==> src/rtl/lfsr_pkg.sv <==
// -----------------------------------------------------------------------------
// lfsr_pkg
// Shared constants, FSM state type and the LFSR step function used by the
// LFSR decryption engine (and usable by any encryption-side model).
//   SRC_BASE / DST_BASE : ciphertext / plaintext base addresses in data memory
//   MSG_LEN             : bytes per block
//   PRE_MIN             : guaranteed number of leading spaces in the plaintext
//   TAPS                : the nine legal feedback tap masks, index 0..8
// -----------------------------------------------------------------------------
package lfsr_pkg;

   localparam logic [7:0] SRC_BASE = 8'd64;
   localparam logic [7:0] DST_BASE = 8'd0;
   localparam int         MSG_LEN  = 64;
   localparam int         PRE_MIN  = 10;
   localparam int         NUM_PTRN = 9;
   localparam logic [7:0] SPACE    = 8'h20;

   localparam logic [6:0] TAPS [NUM_PTRN] = '{
      7'h60, 7'h48, 7'h78, 7'h72, 7'h6A, 7'h69, 7'h5C, 7'h7E, 7'h7B
   };

   typedef enum logic [2:0] {
      IDLE, LOAD, SEED, SEARCH, DECRYPT, PAD, DONE
   } state_t;

   // Shift left, feedback bit is the parity of the tapped state bits.
   function automatic logic [6:0] lfsr_step(input logic [6:0] s, input logic [6:0] taps);
      return {s[5:0], ^(s & taps)};
   endfunction

endpackage

==> src/rtl/lfsr_core.sv <==
// -----------------------------------------------------------------------------
// lfsr_core
// 7-bit LFSR state register. Load has priority over step. The next state is
// also exposed combinationally so the caller can compare against it before
// committing the step.
//   clk, srst   : clock, synchronous active-high reset
//   load        : state <= load_val
//   load_val    : value to load
//   step        : state <= state_next
//   tap_sel     : tap pattern index 0..8
//   state       : current LFSR state
//   state_next  : state after one step with the selected taps
// -----------------------------------------------------------------------------
module lfsr_core
   import lfsr_pkg::*;
(
   input  logic       clk,
   input  logic       srst,
   input  logic       load,
   input  logic [6:0] load_val,
   input  logic       step,
   input  logic [3:0] tap_sel,
   output logic [6:0] state,
   output logic [6:0] state_next
);

   logic [6:0] state_q;
   logic [6:0] state_d;

   assign state_next = lfsr_step(state_q, TAPS[tap_sel]);
   assign state      = state_q;

   always_comb begin
      state_d = state_q;
      if (load) begin
         state_d = load_val;
      end else if (step) begin
         state_d = state_next;
      end
   end

   always_ff @(posedge clk) begin
      if (srst) begin
         state_q <= '0;
      end else begin
         state_q <= state_d;
      end
   end

endmodule

==> src/rtl/lfsr_decrypt.sv <==
// -----------------------------------------------------------------------------
// lfsr_decrypt
// Recovers the LFSR seed and tap pattern of an encrypted 64-byte block from
// its space preamble, decrypts it, drops leading spaces and writes the
// plaintext (space padded) back to data memory.
//   Clk, Reset           : clock, synchronous active-high reset
//   Start / Ack          : launch on first low cycle after high; Ack held in DONE
//   MemAddr/MemRdEn/...  : single data-memory port, read data one cycle later
//   PtrnIdx, LfsrInit    : recovered tap index and seed
//   NoMatch              : no tap pattern fits the preamble
//   ParityErrs           : saturating count of bytes with a bad parity bit
// The memory strobes are decoded from registered state in the same cycle so a
// byte can be read and conditionally written in two cycles; they are forced
// low while Reset is high so an aborted run cannot commit a write.
// -----------------------------------------------------------------------------
module lfsr_decrypt
   import lfsr_pkg::*;
(
   input  logic       Clk,
   input  logic       Reset,
   input  logic       Start,
   output logic       Ack,
   output logic [7:0] MemAddr,
   output logic       MemRdEn,
   input  logic [7:0] MemRdData,
   output logic       MemWrEn,
   output logic [7:0] MemWrData,
   output logic [3:0] PtrnIdx,
   output logic [6:0] LfsrInit,
   output logic       NoMatch,
   output logic [6:0] ParityErrs
);

   localparam logic [3:0] LOAD_LAST  = 4'(PRE_MIN);
   localparam logic [3:0] CHECK_LAST = 4'(PRE_MIN - 1);
   localparam logic [3:0] PTRN_LAST  = 4'(NUM_PTRN - 1);
   localparam logic [5:0] BYTE_LAST  = 6'(MSG_LEN - 1);
   localparam logic [6:0] DST_LAST   = 7'(MSG_LEN - 1);
   localparam logic [6:0] DST_FULL   = 7'(MSG_LEN);

   state_t     state_q, state_d;
   logic       arm_q, arm_d;
   logic       ack_q, ack_d;
   logic [3:0] ptrn_q, ptrn_d;
   logic [6:0] init_q, init_d;
   logic       nomatch_q, nomatch_d;
   logic [6:0] perr_q, perr_d;
   logic [3:0] cnt_q, cnt_d;        // LOAD cycle / SEARCH step index
   logic [3:0] p_q, p_d;            // pattern under test
   logic [5:0] byte_q, byte_d;      // ciphertext byte index
   logic       phase_q, phase_d;    // 0: read, 1: write
   logic [6:0] dst_q, dst_d;        // plaintext bytes written so far
   logic       lead_q, lead_d;      // still inside the leading spaces
   logic [6:0] buf_q [PRE_MIN];
   logic [6:0] buf_d [PRE_MIN];

   logic       core_load;
   logic       core_step;
   logic [6:0] core_state;
   logic [6:0] core_next;
   logic [6:0] seed;
   logic [7:0] plain;
   logic       skip;
   logic       mem_rd, mem_wr;
   logic [7:0] mem_addr, mem_wdata;

   // Preamble byte 0 is a space, so its ciphertext is the seed XOR 0x20.
   assign seed  = buf_q[0] ^ SPACE[6:0];
   assign plain = {1'b0, MemRdData[6:0] ^ core_state};
   assign skip  = lead_q && (plain == SPACE);

   lfsr_core u_core (
      .clk        (Clk),
      .srst       (Reset),
      .load       (core_load),
      .load_val   (seed),
      .step       (core_step),
      .tap_sel    (p_q),
      .state      (core_state),
      .state_next (core_next)
   );

   always_comb begin
      state_d   = state_q;
      arm_d     = arm_q;
      ack_d     = ack_q;
      ptrn_d    = ptrn_q;
      init_d    = init_q;
      nomatch_d = nomatch_q;
      perr_d    = perr_q;
      cnt_d     = cnt_q;
      p_d       = p_q;
      byte_d    = byte_q;
      phase_d   = phase_q;
      dst_d     = dst_q;
      lead_d    = lead_q;
      buf_d     = buf_q;
      core_load = 1'b0;
      core_step = 1'b0;
      mem_rd    = 1'b0;
      mem_wr    = 1'b0;
      mem_addr  = '0;
      mem_wdata = '0;

      unique case (state_q)
         IDLE: begin
            if (Start) begin
               arm_d = 1'b1;
            end else if (arm_q) begin
               arm_d     = 1'b0;
               ack_d     = 1'b0;
               ptrn_d    = '0;
               init_d    = '0;
               nomatch_d = 1'b0;
               perr_d    = '0;
               cnt_d     = '0;
               state_d   = LOAD;
            end
         end

         LOAD: begin
            // Read issued in cycle n lands in cycle n+1, hence the offset capture.
            if (cnt_q < LOAD_LAST) begin
               mem_rd   = 1'b1;
               mem_addr = SRC_BASE + {4'd0, cnt_q};
            end
            if (cnt_q != 4'd0) begin
               buf_d[cnt_q - 4'd1] = MemRdData[6:0];
            end
            cnt_d = cnt_q + 4'd1;
            if (cnt_q == LOAD_LAST) begin
               state_d = SEED;
            end
         end

         SEED: begin
            if (seed == 7'd0) begin
               nomatch_d = 1'b1;
               ack_d     = 1'b1;
               state_d   = DONE;
            end else begin
               init_d    = seed;
               p_d       = '0;
               cnt_d     = 4'd1;
               core_load = 1'b1;
               state_d   = SEARCH;
            end
         end

         SEARCH: begin
            if ((buf_q[cnt_q] ^ core_next) != SPACE[6:0]) begin
               if (p_q == PTRN_LAST) begin
                  nomatch_d = 1'b1;
                  ack_d     = 1'b1;
                  state_d   = DONE;
               end else begin
                  p_d       = p_q + 4'd1;
                  cnt_d     = 4'd1;
                  core_load = 1'b1;
               end
            end else if (cnt_q == CHECK_LAST) begin
               ptrn_d    = p_q;
               core_load = 1'b1;
               byte_d    = '0;
               phase_d   = 1'b0;
               dst_d     = '0;
               lead_d    = 1'b1;
               state_d   = DECRYPT;
            end else begin
               core_step = 1'b1;
               cnt_d     = cnt_q + 4'd1;
            end
         end

         DECRYPT: begin
            if (!phase_q) begin
               mem_rd   = 1'b1;
               mem_addr = SRC_BASE + {2'd0, byte_q};
               phase_d  = 1'b1;
            end else begin
               phase_d   = 1'b0;
               core_step = 1'b1;
               byte_d    = byte_q + 6'd1;
               if ((MemRdData[7] != (^MemRdData[6:0])) && (perr_q != 7'h7F)) begin
                  perr_d = perr_q + 7'd1;
               end
               if (!skip) begin
                  mem_wr    = 1'b1;
                  mem_addr  = DST_BASE + {1'b0, dst_q};
                  mem_wdata = plain;
                  dst_d     = dst_q + 7'd1;
                  lead_d    = 1'b0;
               end
               if (byte_q == BYTE_LAST) begin
                  if (dst_d == DST_FULL) begin
                     ack_d   = 1'b1;
                     state_d = DONE;
                  end else begin
                     state_d = PAD;
                  end
               end
            end
         end

         PAD: begin
            mem_wr    = 1'b1;
            mem_addr  = DST_BASE + {1'b0, dst_q};
            mem_wdata = SPACE;
            dst_d     = dst_q + 7'd1;
            if (dst_q == DST_LAST) begin
               ack_d   = 1'b1;
               state_d = DONE;
            end
         end

         DONE: begin
            if (Start) begin
               arm_d   = 1'b1;
               ack_d   = 1'b0;
               state_d = IDLE;
            end
         end

         default: state_d = IDLE;
      endcase
   end

   always_ff @(posedge Clk) begin
      if (Reset) begin
         state_q   <= IDLE;
         arm_q     <= 1'b0;
         ack_q     <= 1'b0;
         ptrn_q    <= '0;
         init_q    <= '0;
         nomatch_q <= 1'b0;
         perr_q    <= '0;
         cnt_q     <= '0;
         p_q       <= '0;
         byte_q    <= '0;
         phase_q   <= 1'b0;
         dst_q     <= '0;
         lead_q    <= 1'b0;
         buf_q     <= '{default: '0};
      end else begin
         state_q   <= state_d;
         arm_q     <= arm_d;
         ack_q     <= ack_d;
         ptrn_q    <= ptrn_d;
         init_q    <= init_d;
         nomatch_q <= nomatch_d;
         perr_q    <= perr_d;
         cnt_q     <= cnt_d;
         p_q       <= p_d;
         byte_q    <= byte_d;
         phase_q   <= phase_d;
         dst_q     <= dst_d;
         lead_q    <= lead_d;
         buf_q     <= buf_d;
      end
   end

   assign Ack        = ack_q;
   assign PtrnIdx    = ptrn_q;
   assign LfsrInit   = init_q;
   assign NoMatch    = nomatch_q;
   assign ParityErrs = perr_q;
   assign MemRdEn    = mem_rd & ~Reset;
   assign MemWrEn    = mem_wr & ~Reset;
   assign MemAddr    = Reset ? 8'd0 : mem_addr;
   assign MemWrData  = Reset ? 8'd0 : mem_wdata;

endmodule

==> config.mk <==
export PLATFORM = ihp-sg13g2
export DESIGN_NAME = lfsr_decrypt
export DESIGN_NICKNAME = d
export VERILOG_FILES = /design/src/rtl/lfsr_pkg.sv /design/src/rtl/lfsr_core.sv /design/src/rtl/lfsr_decrypt.sv
export SDC_FILE = /design/constraint.sdc
export NUM_CORES = 1
export LEC_CHECK = 0
export ABC_CLOCK_PERIOD_IN_PS = 4200
export BUFFER_PORTS_ARGS = -buffer_cell sg13g2_buf_2
export CORE_ASPECT_RATIO = 2
export CORE_UTILIZATION = 55
export DETAILED_ROUTE_END_ITERATION = 8
export GPL_TIMING_DRIVEN = 1
export PLACE_DENSITY = 0.86
export SETUP_SLACK_MARGIN = 0.05
export SLEW_MARGIN = 20
export SYNTH_ARGS = -nofsm -noshare
export SYNTH_HDL_FRONTEND = slang
export SYNTH_HIERARCHICAL = 1
export SYNTH_SLANG_ARGS = --single-unit
==> constraint.sdc <==
create_clock -name Clk -period 4.2 [get_ports Clk]
set_input_delay 0.21 -clock Clk [delete_from_list [all_inputs] [get_ports Clk]]
set_output_delay 0.21 -clock Clk [all_outputs]
set_load 0.02 [all_outputs]
==> ihp-sg13g2_excerpts/config.mk <==
# Excerpt of ihp-sg13g2/config.mk
# The design's config.mk overrides what is set with ?=.
export DONT_USE_CELLS += \
sg13g2_lgcp_1 \
sg13g2_sighold \
sg13g2_slgcp_1 \
sg13g2_dfrbp_2
export IO_PLACER_V ?= Metal2
export IO_PLACER_H ?= Metal3
export MIN_ROUTING_LAYER    ?= Metal2
export MAX_ROUTING_LAYER    ?= Metal5
==> ihp-sg13g2_excerpts/tech.lef <==
# Excerpt of ihp-sg13g2/lef/sg13g2_tech.lef
LAYER Metal1
  TYPE ROUTING ;
  DIRECTION HORIZONTAL ;
  PITCH 0.42 ;
  WIDTH 0.16 ;
END Metal1
LAYER Metal2
  TYPE ROUTING ;
  DIRECTION VERTICAL ;
  PITCH 0.48 ;
  WIDTH 0.20 ;
END Metal2
LAYER Metal3
  TYPE ROUTING ;
  DIRECTION HORIZONTAL ;
  PITCH 0.42 ;
  WIDTH 0.20 ;
END Metal3
LAYER Metal4
  TYPE ROUTING ;
  DIRECTION VERTICAL ;
  PITCH 0.48 ;
  WIDTH 0.20 ;
END Metal4
LAYER Metal5
  TYPE ROUTING ;
  DIRECTION HORIZONTAL ;
  PITCH 0.42 ;
  WIDTH 0.20 ;
END Metal5
# Excerpt of ihp-sg13g2/lef/sg13g2_stdcell.lef
SITE CoreSite
  CLASS CORE ;
  SIZE 0.48 BY 3.78 ;
END CoreSite
==> ihp-sg13g2_excerpts/setRC.tcl <==
# Excerpt of ihp-sg13g2/setRC.tcl
# kohm/um and pF/um, for estimates until the routed wires are extracted.
set_layer_rc -layer Metal2 -resistance 2.53519E-03 -capacitance 1.69121E-04
set_layer_rc -layer Metal3 -resistance 1.54329E-03 -capacitance 1.82832E-04
set_layer_rc -layer Metal4 -resistance 6.31424E-04 -capacitance 1.66454E-04
set_layer_rc -layer Metal5 -resistance 6.84051E-04 -capacitance 8.57431E-05
set_wire_rc -signal -resistance 2.07259E-03 -capacitance 1.73072E-04
set_wire_rc -clock -resistance 2.48603E-03 -capacitance 1.44812E-04
==> ihp-sg13g2_excerpts/cells.lib <==
/* An excerpt, not the whole library; the values are those that the flow read. It holds, for a
   selection of cell families, the type with the most instances after synthesis of the first run. It
   also covers part of the worst setup path after layout of the first run. Some of that path's arcs
   have their delay table, with only the index points near the path's slews and loads. Other cells,
   attributes and tables are omitted. */
/* ihp-sg13g2/lib/sg13g2_stdcell_typ_1p20V_25C.lib */
library (sg13g2_stdcell_typ_1p20V_25C) {
  delay_model : table_lookup;
  capacitive_load_unit (1,pf);
  leakage_power_unit : "1pW";
  time_unit : "1ns";
  voltage_unit : "1V";
  nom_temperature : 25;
  nom_voltage : 1.2;
  operating_conditions (sg13g2_stdcell_typ_1p20V_25C) {
    process : 1;
    temperature : 25;
    voltage : 1.2;
  }
  lu_table_template (TIMING_DELAY_7x7ds1) {
    variable_1 : input_net_transition;
    variable_2 : total_output_net_capacitance;
  }
  cell (sg13g2_a21oi_1) {
    area : 9.072;
    cell_leakage_power : 114.477;
    pin (Y) {
      direction : "output";
      function : "!((A1*A2)+B1)";
    }
    pin (A1) {
      direction : "input";
      capacitance : 0.00301392;
    }
    pin (A2) {
      direction : "input";
      capacitance : 0.00304949;
    }
    pin (B1) {
      direction : "input";
      capacitance : 0.00287829;
    }
  }
  cell (sg13g2_and4_2) {
    area : 16.3296;
    pin (X) {
      direction : "output";
      function : "(A*B*C*D)";
      timing () {
        related_pin : "D";
        timing_sense : positive_unate;
        timing_type : combinational;
        cell_rise (TIMING_DELAY_7x7ds1) {
          index_1 ("0.0186, 0.0966");
          index_2 ("0.001, 0.0468, 0.078");
          values ( \
            "0.16799, 0.266941, 0.314442", \
            "0.1966, 0.295924, 0.343739" \
          );
        }
      }
    }
    pin (A) {
      direction : "input";
      capacitance : 0.00237367;
    }
    pin (B) {
      direction : "input";
      capacitance : 0.00249258;
    }
    pin (C) {
      direction : "input";
      capacitance : 0.00249039;
    }
    pin (D) {
      direction : "input";
      capacitance : 0.0024971;
    }
  }
  cell (sg13g2_buf_1) {
    area : 7.2576;
    cell_leakage_power : 110.317;
    pin (X) {
      direction : "output";
      function : "A";
      timing () {
        related_pin : "A";
        timing_sense : positive_unate;
        timing_type : combinational;
        cell_rise (TIMING_DELAY_7x7ds1) {
          index_1 ("0.0186, 0.0966, 0.174, 0.3294, 0.6408");
          index_2 ("0.001, 0.0234, 0.039");
          values ( \
            "0.0497009, 0.115315, 0.158891", \
            "0.0829743, 0.149228, 0.192875", \
            "0.103788, 0.170779, 0.214343", \
            "0.132908, 0.202704, 0.246186", \
            "0.172056, 0.249008, 0.292117" \
          );
        }
      }
    }
    pin (A) {
      direction : "input";
      capacitance : 0.00226339;
    }
  }
  cell (sg13g2_dfrbpq_1) {
    area : 48.9888;
    cell_leakage_power : 510.516;
    pin (Q) {
      direction : "output";
      function : "IQ";
      timing () {
        related_pin : "CLK";
        timing_sense : non_unate;
        timing_type : rising_edge;
        cell_rise (TIMING_DELAY_7x7ds1) {
          index_1 ("0.0186, 0.0966");
          index_2 ("0.001, 0.0234");
          values ( \
            "0.156312, 0.221556", \
            "0.193883, 0.259702" \
          );
        }
      }
    }
    pin (CLK) {
      direction : "input";
      capacitance : 0.00276968;
    }
    pin (D) {
      direction : "input";
      capacitance : 0.00141962;
    }
    pin (RESET_B) {
      direction : "input";
      capacitance : 0.00508666;
    }
    ff (IQ,IQN) {
      clear : "RESET_B'";
      clocked_on : "CLK";
      next_state : "D";
    }
  }
  cell (sg13g2_nand2_1) {
    area : 7.2576;
    cell_leakage_power : 81.2456;
    pin (Y) {
      direction : "output";
      function : "!(A*B)";
    }
    pin (A) {
      direction : "input";
      capacitance : 0.00288593;
    }
    pin (B) {
      direction : "input";
      capacitance : 0.00297812;
    }
  }
  cell (sg13g2_nand4_1) {
    area : 10.8864;
    pin (Y) {
      direction : "output";
      function : "!(A*B*C*D)";
      timing () {
        related_pin : "B";
        timing_sense : negative_unate;
        timing_type : combinational;
        cell_fall (TIMING_DELAY_7x7ds1) {
          index_1 ("0.0966, 0.174, 0.3294");
          index_2 ("0.001, 0.0234");
          values ( \
            "0.0971045, 0.281225", \
            "0.115536, 0.311595", \
            "0.142168, 0.366828" \
          );
        }
      }
    }
    pin (A) {
      direction : "input";
      capacitance : 0.00287103;
    }
    pin (B) {
      direction : "input";
      capacitance : 0.00301034;
    }
    pin (C) {
      direction : "input";
      capacitance : 0.00302907;
    }
    pin (D) {
      direction : "input";
      capacitance : 0.00299934;
    }
  }
  cell (sg13g2_nor2_1) {
    area : 7.2576;
    cell_leakage_power : 82.9235;
    pin (Y) {
      direction : "output";
      function : "!(A+B)";
      timing () {
        related_pin : "B";
        timing_sense : negative_unate;
        timing_type : combinational;
        cell_fall (TIMING_DELAY_7x7ds1) {
          index_1 ("0.0186, 0.0966");
          index_2 ("0.001, 0.0234");
          values ( \
            "0.0219387, 0.0737406", \
            "0.0431965, 0.119781" \
          );
        }
      }
    }
    pin (A) {
      direction : "input";
      capacitance : 0.00304068;
    }
    pin (B) {
      direction : "input";
      capacitance : 0.00291906;
    }
  }
}
* The excerpt's cells in the synthesized netlist of the first run
Instances and area:
- dfrbpq_1 | count 124, total area 6074.6 µm²
- nand2_1 | count 106, total area 769.3 µm²
- a21oi_1 | count 97, total area 880.0 µm²
- nor2_1 | count 67, total area 486.3 µm²
- buf_1 | count 62, total area 450.0 µm²
- nand4_1 | count 9, total area 98.0 µm²
- and4_2 | count 1, total area 16.3 µm²
- types not in the excerpt (33) | count 456, total area 5339.1 µm²
- total | count 922, total area 14113.5 µm²

* Cell delays on the worst setup path of the routed design of the first run
With extracted wires. A load is pins plus wire; the timer also models wire resistance, so a delay can differ from the table's value at that load.
Launch: path type register to register, launch clock arrival 0.3634 ns
Arcs:
- dfrbpq_1 | arc CLK to Q, edges rise to rise, wire delay to the input 0.0000 ns, input transition 0.0226 ns, fanout 4, load 0.0136 pF, cell delay 0.1951 ns, output arrival 0.5585 ns
- buf_1 | arc A to X, edges rise to rise, wire delay to the input 0.0000 ns, input transition 0.0640 ns, fanout 8, load 0.0350 pF, cell delay 0.1671 ns, output arrival 0.7257 ns
- nand2b_1 | arc B to Y, edges rise to fall, wire delay to the input 0.0005 ns, input transition 0.1480 ns, fanout 2, load 0.0118 pF, cell delay 0.1271 ns, output arrival 0.8533 ns
- nor3_2 | arc B to Y, edges fall to rise, wire delay to the input 0.0001 ns, input transition 0.0917 ns, fanout 2, load 0.0092 pF, cell delay 0.1248 ns, output arrival 0.9782 ns
- or3_1 | arc B to X, edges rise to rise, wire delay to the input 0.0001 ns, input transition 0.0985 ns, fanout 2, load 0.0082 pF, cell delay 0.1232 ns, output arrival 1.1015 ns
- and4_2 | arc D to X, edges rise to rise, wire delay to the input 0.0001 ns, input transition 0.0459 ns, fanout 4, load 0.0170 pF, cell delay 0.2124 ns, output arrival 1.3140 ns
- nor3_1 | arc C to Y, edges rise to fall, wire delay to the input 0.0002 ns, input transition 0.0680 ns, fanout 1, load 0.0028 pF, cell delay 0.0438 ns, output arrival 1.3580 ns
- nand2b_1 | arc A_N to Y, edges fall to fall, wire delay to the input 0.0000 ns, input transition 0.0503 ns, fanout 4, load 0.0245 pF, cell delay 0.1760 ns, output arrival 1.5340 ns
- and3_1 | arc A to X, edges fall to fall, wire delay to the input 0.0006 ns, input transition 0.1508 ns, fanout 1, load 0.0072 pF, cell delay 0.1272 ns, output arrival 1.6618 ns
- nor4_2 | arc A to Y, edges fall to rise, wire delay to the input 0.0000 ns, input transition 0.0360 ns, fanout 1, load 0.0063 pF, cell delay 0.1486 ns, output arrival 1.8104 ns
- nand4_1 | arc B to Y, edges rise to fall, wire delay to the input 0.0001 ns, input transition 0.1165 ns, fanout 4, load 0.0180 pF, cell delay 0.2441 ns, output arrival 2.0546 ns
- nor3_2 | arc B to Y, edges fall to rise, wire delay to the input 0.0001 ns, input transition 0.2310 ns, fanout 6, load 0.0335 pF, cell delay 0.2752 ns, output arrival 2.3299 ns
- nand2_1 | arc B to Y, edges rise to fall, wire delay to the input 0.0006 ns, input transition 0.2524 ns, fanout 1, load 0.0039 pF, cell delay 0.1013 ns, output arrival 2.4317 ns
- o21ai_1 | arc A2 to Y, edges fall to rise, wire delay to the input 0.0000 ns, input transition 0.0690 ns, fanout 8, load 0.0361 pF, cell delay 0.3263 ns, output arrival 2.7580 ns
- buf_1 | arc A to X, edges rise to rise, wire delay to the input 0.0010 ns, input transition 0.3766 ns, fanout 8, load 0.0304 pF, cell delay 0.2290 ns, output arrival 2.9880 ns
- nand2b_1 | arc A_N to Y, edges rise to rise, wire delay to the input 0.0003 ns, input transition 0.1315 ns, fanout 1, load 0.0055 pF, cell delay 0.1082 ns, output arrival 3.0964 ns
- a21oi_1 | arc A2 to Y, edges rise to fall, wire delay to the input 0.0001 ns, input transition 0.0615 ns, fanout 1, load 0.0064 pF, cell delay 0.0835 ns, output arrival 3.1800 ns
- a21oi_1 | arc B1 to Y, edges fall to rise, wire delay to the input 0.0001 ns, input transition 0.0600 ns, fanout 1, load 0.0049 pF, cell delay 0.0827 ns, output arrival 3.2628 ns
- nor2_1 | arc B to Y, edges rise to fall, wire delay to the input 0.0000 ns, input transition 0.0718 ns, fanout 1, load 0.0036 pF, cell delay 0.0445 ns, output arrival 3.3073 ns
End of the path: arrival 3.3073 ns, required time 4.4462 ns, setup slack 1.1388 ns

==> results of run 1 <==
through the flow:
| step | power [mW] | area, µm² |
|---|---|---|
| finish | 3.86 | 16700 |
| global route | 3.98 | 16700 |
| CTS | 3.84 | 16700 |
| detailed placement | 2.26 | 15100 |
| global placement | 2.25 | 15100 |
| floorplan | 2.14 | 15000 |
metal layers:
layer   track usage [%]  up-vias  wire [µm]
Metal1                -     3572          -
Metal2             32.4     3492      16900
Metal3             12.8      508      10500
Metal4             1.23        6       3870
Metal5                0        -         53
power by group:
| part | total [mW] | switching [mW] | internal, mW |
|---|---|---|---|
| combinational | 0.573 | 0.374 | 0.199 |
| sequential | 1.70 | 0.0352 | 1.66 |
| clock | 1.59 | 0.460 | 1.13 |
| total | 3.86 | 0.868 | 2.99 |
cells by family (layout without fill, tap and decap cells):
| kind of cell | after synthesis | after routing | synth area share, % |
|---|---|---|---|
| xor gates and xnor gates | 19 | 19 | 1.95 |
| DFF | 124 | 124 | 43.0 |
| AOI/OAI and AO/OA | 203 | 203 | 14.3 |
| and+or+nand+nor | 394 | 394 | 24.6 |
| other | 3 | 126 | 0.154 |
| buffers and inverters | 120 | 207 | 7.19 |
| muxes | 59 | 59 | 8.72 |
registers in the layout, summed over array words and instances (netlist names):
signal        flops
Ack               1
LfsrInit          7
NoMatch           1
ParityErrs        7
PtrnIdx           4
arm_q             1
buf_q            70
byte_q            6
cnt_q             4
dst_q             7
lead_q            1
p_q               4
phase_q           1
state_q           3
u_core/state      7
cell usage after synthesis, drive strengths merged:
| master | number |
|---|---|
| nand3b | 6 |
| nor3 | 30 |
| and2 | 46 |
| a21o | 12 |
| a21oi | 101 |
| a22oi | 18 |
| nor4 | 11 |
| buf | 83 |
| tiehi | 2 |
| or2 | 10 |
| and3 | 5 |
| dfrbpq | 124 |
| or3 | 9 |
| nor2b | 17 |
| and4 | 2 |
| nand3 | 40 |
| xnor2 | 17 |
| nand2b | 27 |
| mux4 | 8 |
| nand4 | 9 |
| or4 | 6 |
| xor2 | 2 |
| tielo | 1 |
| o21ai | 57 |
| nor2 | 68 |
| inv | 37 |
| a221oi | 15 |
| nand2 | 108 |
| mux2 | 51 |
worst max-delay path by stage:
| stage | from | endpoint |
|---|---|---|
| final | p_q[1] | u_core/state[4] |
| after global routing | p_q[0] | u_core/state[4] |
| after CTS | p_q[1] | u_core/state[4] |
| after detailed placement | p_q[1] | u_core/state[2] |
| after global placement | p_q[1] | u_core/state[2] |
| after floorplan | p_q[1] | u_core/state[0] |
worst reg2reg max path, delay by kind of cell, from the launching register on:
kind / cells / stage delay (ps)
flip-flops: 1 / 200
buffers and inverters: 2 / 400
AO/OA/AOI/OAI: 3 / 490
AND/OR/NAND/NOR: 13 / 1850
cell type report:
class	instances	area, µm²
clock buffer	49	1500
clock inverter	4	21.8
fill	1234	8500
inverter	37	201
multi-input combinational	675	7000
sequential	124	6070
tie	126	914
timing repair buffer	117	933
==> results.cfg, run 1 <==
[place]
routabilityCongestion = 0.524
post-place-ws_ps = 1250
port_buffers = 46
hpwl_um = 23900
dp_cells = 1079

[synthesis]
syn_area_um2 = 14100
syn_inst = 922
synth_top_area_share_pct = 43.0
avgSynthCellArea_um2 = 15.3
synth_cell_type_count = 40
synth.yosys.seq_area_share_pct = 43.0
ys_seq_elements = 124
yosys_warnings = 4
synth_top_cell_by_area = dfrbpq_1
synthTopCellsByArea = dfrbpq_1 43%, mux2_1 6.6%, a21oi_1 6.2%

[worst_setup_path]
path_max_fanout = 8
r2r_end = u_core/state[4]
path_cells = buf_1 > nand2b_1 > nor3_2 > or3_1 > and4_2 > nor3_1 > nand2b_1 > and3_1 > nor4_2 > nand4_1 > nor3_2 > nand2_1 > o21ai_1 > buf_1 > nand2b_1 > a21oi_1 > a21oi_1 > nor2_1
r2r_start = p_q[1]
crit_cells = 18
path_buf_inv = 2
crit_family = simple AND/OR/NAND/NOR gates
startpoint_type = flop
crit_path_frequent_cell = nand2b_1
cp-end-kind = flop
cp_slowest_stage_delay_ps = 330
cp_slowest_cell = o21ai_1
cp.required_ps = 4450
path_class = flop to flop
ff2ff_setup_slack_ps = 1140
critPathArrivalTime_ps = 3310
reg2reg_depth = 18

[grt]
grt_pass1_vias = 6826
grt_max_degree = 17
grt_antenna_before_repair = 0
grt_pass1_wl_um = 48200
track_usage_pct = 11.1
grt-ovfl-total = 0

[die]
initial_core_util_pct = 56.1
die_h_um = 262
die_area_um2 = 38800
placeableCoreArea_um2 = 25200
rows = 59
die_w_um = 148
io_pins = 49
nWellTaps = 0

[timing]
fmax_mhz = 327
fin_crit_ps = 3060
tns_ps = 0
setup_viol_count_final = 0
worst_pin_slew_ps = 814
rsz0062_at_grt = false
slew_viol_final = 0
drv_fanout = 1
worst_slack_ps = 1140
relSlewSlack_pct = 67.5
fin_crit_sh_pct = 72.9
holdWs_ps = 36.8
finalHoldViolations = 0
clock_skew_ps = 7.19

[routing]
avgRoutedWirePerCell_um = 27.6
drt-total-wl_um = 31300
drcViolationCount = 0
dr.pass1.iters = 5
drtIter0Drc = 737
vias = 7578
via_per_inst = 6.69
drtAntennaViolNets = 0

[clock_tree]
cts_max_path_buffers = 3
numCtsBuffers = 49
clk_pin_slew_worst_paths_ps = 20
ctsResizeCount = 0
cts_sinks = 124
htreeDepth = 5
clock_latency_ps = 370
postCtsSetupRepairBufs = 0
holdBufCountCts = 0
cts_tree = done
cts_root_buf = buf_8

[worst_hold_path]
whs_path_depth = 2
hold-path-endpoint = LfsrInit[4]
hold_class = primary input to flop
holdCritStartpoint = Reset

[layout]
final_cell_mix = 124 x dfrbpq_1, 124 x tiehi, 106 x nand2_1
layout.cells.non_filler = 1132
utilization_pct = 66.2
final_nets = 1141
antennaDiodeCount = 0
layout-drive-gt1-share_pct = 9.81
area_growth_pct = 18.0

[flow_run]
cap_violations = 0

[power]
peakVddDrop_v = 0.00265
p_leak_nw = 627
powerDensity_nw_per_um2 = 232

[status]
status = finished with violations
violations = fanout limit
No activity file was read; power rests on OpenSTA's default activity.
==> run 2: changes to the inputs <==
--- a/config.mk
+++ b/config.mk
@@ -5,13 +5,13 @@
 export SDC_FILE = /design/constraint.sdc
 export NUM_CORES = 1
 export LEC_CHECK = 0
-export ABC_CLOCK_PERIOD_IN_PS = 4200
+export ABC_CLOCK_PERIOD_IN_PS = 2800
 export BUFFER_PORTS_ARGS = -buffer_cell sg13g2_buf_2
 export CORE_ASPECT_RATIO = 2
 export CORE_UTILIZATION = 55
 export DETAILED_ROUTE_END_ITERATION = 8
 export GPL_TIMING_DRIVEN = 1
-export PLACE_DENSITY = 0.86
+export PLACE_DENSITY = 0.89
 export SETUP_SLACK_MARGIN = 0.05
 export SLEW_MARGIN = 20
 export SYNTH_ARGS = -nofsm -noshare
==> constraint.sdc (replaced) <==
create_clock -name Clk -period 2.8 [get_ports Clk]
set_input_delay 0.14 -clock Clk [delete_from_list [all_inputs] [get_ports Clk]]
set_output_delay 0.14 -clock Clk [all_outputs]
set_load 0.02 [all_outputs]
==> results.cfg, run 2 (synthesis results as in run 1) <==
[layout]
largest_register_ff_count = 70
utilization_pct = 66.9
multi_input_area_um2 = 7010
layout-drive-gt1-share_pct = 10.5
layout_commonest_cell = tiehi
top_register = buf_q
area_growth_pct = 19.3
antennaDiodeCount = 0
fill_cells = 1194
final_nets = 1162
final_cell_mix = 124 x tiehi, 123 x dfrbpq_1, 106 x nand2_1
seq_area_um2 = 6080

[die]
die_w_um = 148
io_pins = 49
rows = 59
die_h_um = 262
nWellTaps = 0
placeableCoreArea_um2 = 25200
initial_core_util_pct = 56.1
die_area_um2 = 38800

[timing]
drv_fanout = 1
worst_slack_ps = 206
finalHoldViolations = 0
rsz0062_at_grt = false
tns_ps = 0
fin_crit_sh_pct = 92.7
holdWs_ps = 17.6
fmax_mhz = 385
fin_crit_ps = 2590
setup_viol_count_final = 0
clock_skew_ps = 9.88
slew_viol_final = 0
worst_pin_slew_ps = 739
relSlewSlack_pct = 70.5

[routing]
vias = 7701
dr.pass1.iters = 6
drt-metal2-wl_um = 17400
metal3_length_um = 10600
avgRoutedWirePerCell_um = 28.8
drcViolationCount = 0
drt-total-wl_um = 33200
drtAntennaViolNets = 0
via_per_inst = 6.68
drtIter0Drc = 764
wl_metal4_um = 5060

[worst_setup_path]
startpoint_type = flop
path_max_fanout = 7
reg2reg_depth = 18
cp-end-kind = flop
setup.worst_path.start = p_q[0]
r2r_start = p_q[0]
ff2ff_setup_slack_ps = 210
path_class = flop to flop
cp.required_ps = 3040
critPathArrivalTime_ps = 2840
setup.worst_path.end = u_core/state[2]
r2r_end = u_core/state[2]

[power]
peakVddDrop_v = 0.00984
p_switching_mw = 1.34
netSwitchingFraction_pct = 23.0
clkPwrFrac_pct = 40.8
p_leak_nw = 623
comb_power_share_pct = 15.7
internal_power_mw = 4.51
power_frac_seq_pct = 43.6
report.power.total_mw = 5.85
powerDensity_nw_per_um2 = 348

[place]
port_buffers = 46
routabilityCongestion = 0.529
hpwl_um = 24300
post-place-ws_ps = 158

[grt]
track_usage_pct = 11.5
grt_antenna_before_repair = 0
grt_pass1_vias = 6985
grt-ovfl-total = 0
grt_max_degree = 17
grt_pass1_wl_um = 50000

[clock_tree]
numCtsBuffers = 49
cts_tree = done
cts_max_path_buffers = 3
cts_root_buf = buf_8
htreeDepth = 5
clk_pin_slew_worst_paths_ps = 30
clock_latency_ps = 370
cts_sinks = 124

[flow_run]
cap_violations = 0

[status]
status = finished with violations
violations = fanout limit

[worst_hold_path]
hold_class = primary input to flop
run 2: cell count changes in the layout (fill, tap and decap cells not counted):
cell,before,now
buf_1,71,83
buf_2,46,54
dfrbpq_1,124,123
dfrbpq_2,0,1
dlygate4sd3_1,0,1
nand2b_1,27,26
nand2b_2,0,1
run 2: cell type report:
type / count / area share, %
Clock buffer: 49 / 8.93
Multi-Input combinational cell: 675 / 41.6
Timing Repair Buffer: 138 / 6.58
Clock inverter: 4 / 0.129
Inverter: 37 / 1.20
Sequential cell: 124 / 36.1
Tie cell: 126 / 5.43
run 2: critical path, cell delays in order, from the launching register on:
cell and delay (ps):
dfrbpq_2 210, buf_2 100, nor2b_1 130, nor2_1 60
o21ai_1 160, and4_2 250, nor3_1 50, nand2b_2 140
and3_1 100, nor4_2 140, nand4_1 230, nor3_2 160
o21ai_1 140, o21ai_1 150, buf_2 130, buf_1 130
a21oi_1 50, a21oi_1 90, nor2_1 50
run 2: metal layers:
layer	track usage (%)	share of wire [%]	up-vias
Metal5	0	0.40	-
Metal3	12.7	32	596
Metal1	-	-	3610
Metal2	33.0	52	3481
Metal4	2.92	15	14
run 2: power groups by stage:
stage          sequential (mW)  clock, mW  combinational, mW
6_report                  2.55       2.39              0.916
5_1_grt                   2.56       2.48              0.984
4_1_cts                   2.55       2.39              0.870
3_5_place_dp              2.57          0              0.855
3_3_place_gp              2.57          0              0.841
2_1_floorplan             2.54          0              0.670
run 2: stage by stage:
stage	area (µm²)	instances
after global routing	16800	1153
final	16800	1153
after global placement	15200	1091
after CTS	16800	1145
after floorplan	15000	1045
after detailed placement	15200	1091
run 2: worst min path at each step:
stage                            start         endpoint  slack (ps)  depth (start not counted)
after floorplan                  Reset  u_core/state[1]         200                          1
after global placement        buf_q[7]         buf_q[7]         290                          2
after detailed placement       NoMatch          NoMatch         280                          2
after CTS                 MemRdData[2]        buf_q[65]           6                          3
after global routing      MemRdData[2]        buf_q[65]           3                          3
final                     MemRdData[2]        buf_q[65]          20                          3
run 2: timing repair:
item,CTS,global route
hold buffers,1,0
resized for setup,0,6
setup buffers,0,8
setup endpoints to repair,0,30
hold endpoints to repair,2,0
==> run 3: changes to the inputs <==
--- a/config.mk
+++ b/config.mk
@@ -12,6 +12,7 @@
 export DETAILED_ROUTE_END_ITERATION = 8
 export GPL_TIMING_DRIVEN = 1
 export PLACE_DENSITY = 0.89
+export RECOVER_POWER = 50
 export SETUP_SLACK_MARGIN = 0.05
 export SLEW_MARGIN = 20
 export SYNTH_ARGS = -nofsm -noshare
==> results.cfg, run 3 (synthesis results as in run 1) <==
[layout]
antennaDiodeCount = 0
final_nets = 1162
final_cell_mix = 124 x tiehi, 123 x dfrbpq_1, 107 x buf_1
utilization_pct = 66.7
largest_register_ff_count = 70
layout-drive-gt1-share_pct = 8.33
top_register = buf_q
area_growth_pct = 18.9
fill_cells = 1203
layout_commonest_cell = tiehi

[place]
port_buffers = 46
routabilityCongestion = 0.529
hpwl_um = 24300
post-place-ws_ps = 158

[grt]
grt_use_metal3_pct = 12.7
grt-busiest-layer = Metal2
grtUsagemetal4_pct = 2.92
grt_pass1_wl_um = 50000
grt_antenna_before_repair = 0
grt_max_degree = 17
grt_util_metal2_pct = 33.0
track_usage_pct = 11.5
grt-ovfl-total = 0
grt_pass1_vias = 6985

[worst_setup_path]
path_max_fanout = 7
setup.worst_path.start = p_q[0]
cp_slowest_stage_delay_ps = 250
path_cells = buf_2 > nor2b_1 > nor2_1 > o21ai_1 > and4_2 > nor3_1 > nand2b_2 > and3_1 > nor4_2 > nand4_1 > nor3_2 > o21ai_1 > o21ai_1 > buf_2 > buf_1 > a21oi_1 > a21oi_1 > nor2_1
critPathArrivalTime_ps = 2820
crit_cells = 18
crit_path_frequent_cell = o21ai_1
cp_slowest_cell = and4_2
startpoint_type = flop
r2r_start = p_q[0]
crit_family = simple AND/OR/NAND/NOR gates
setup.worst_path.end = u_core/state[2]
cp-end-kind = flop
path_buf_inv = 3
r2r_end = u_core/state[2]
ff2ff_setup_slack_ps = 220
reg2reg_depth = 18
path_class = flop to flop
cp.required_ps = 3040

[clock_tree]
cts_root_buf = buf_8
clock_latency_ps = 370
numCtsBuffers = 49
htreeDepth = 5
cts_tree = done
clk_pin_slew_worst_paths_ps = 30
cts_sinks = 124
cts_max_path_buffers = 3

[timing]
clock_skew_ps = 8.52
relSlewSlack_pct = 72.9
worst_slack_ps = 217
drv_fanout = 1
tns_ps = 0
fin_crit_ps = 2580
worst_pin_slew_ps = 679
fin_crit_sh_pct = 92.2
fmax_mhz = 387
finalHoldViolations = 0
rsz0062_at_grt = false
setup_viol_count_final = 0
slew_viol_final = 0

[flow_run]
cap_violations = 0

[power]
report.power.total_mw = 5.85
p_leak_nw = 623
powerDensity_nw_per_um2 = 348
peakVddDrop_v = 0.00979

[routing]
dr.pass1.iters = 7
drcViolationCount = 0
vias = 7673
avgRoutedWirePerCell_um = 28.7
drtAntennaViolNets = 0
drt-total-wl_um = 33100
via_per_inst = 6.65
drtIter0Drc = 858

[die]
nWellTaps = 0
die_area_um2 = 38800
initial_core_util_pct = 56.1
placeableCoreArea_um2 = 25200
die_h_um = 262
rows = 59
io_pins = 49
die_w_um = 148

[status]
violations = fanout limit
status = finished with violations

[worst_hold_path]
hold_class = primary input to flop
-- run 3: worst reg2reg max path, stage delays in order, from the launching register on --
cell	delay [ps]
dfrbpq_2	210
buf_2	100
nor2b_1	130
nor2_1	60
o21ai_1	160
and4_2	250
nor3_1	50
nand2b_2	130
and3_1	100
nor4_2	140
nand4_1	230
nor3_2	160
o21ai_1	140
o21ai_1	150
buf_2	130
buf_1	130
a21oi_1	50
a21oi_1	90
nor2_1	50
-- run 3: through the flow --
step	std cells	hold slack (ps)	instance area, µm²
4_1_cts	1145	5.66	16800
5_1_grt	1153	3.43	16800
2_1_floorplan	1045	196	15000
3_3_place_gp	1091	286	15200
3_5_place_dp	1091	276	15200
6_report	1153	20.4	16800
-- run 3: power breakdown --
part	switching (mW)	total (mW)	internal [mW]
combinational	0.592	0.913	0.321
sequential	0.0602	2.55	2.49
clock	0.691	2.39	1.69
total	1.34	5.85	4.50
-- run 3: cell type report --
class / count / area, µm² / area share (%)
clock buffer: 49 / 1500 / 8.96
clock inverter: 4 / 21.8 / 0.130
inverter: 37 / 201 / 1.20
multi-input combinational: 675 / 7010 / 41.7
sequential: 124 / 6080 / 36.2
tie: 126 / 914 / 5.45
timing repair buffer: 138 / 1070 / 6.34
-- run 3: how the worst min path moves through the flow --
stage                             from               to  slack (ps)  cells past startpoint
final                     MemRdData[2]        buf_q[65]          20                      3
after global placement        buf_q[7]         buf_q[7]         290                      2
after floorplan                  Reset  u_core/state[1]         200                      1
after global routing      MemRdData[2]        buf_q[65]           3                      3
after CTS                 MemRdData[2]        buf_q[65]           6                      3
after detailed placement       NoMatch          NoMatch         280                      2
-- run 3: per-layer routing --
metal / share of wire, % / wire [µm] / vias up
Metal5: 0.30 / 98 / -
Metal2: 53 / 17400 / 3479
Metal4: 15 / 4950 / 21
Metal1: - / - / 3612
Metal3: 32 / 10600 / 561
-- run 3: what timing repair did --
item                                   4_1_cts  5_1_grt
endpoints found under the hold margin        2        0
hold buffers                                 1        0
setup buffers                                0        8
setup endpoints to repair                    0       30
gates resized for setup                      0        6
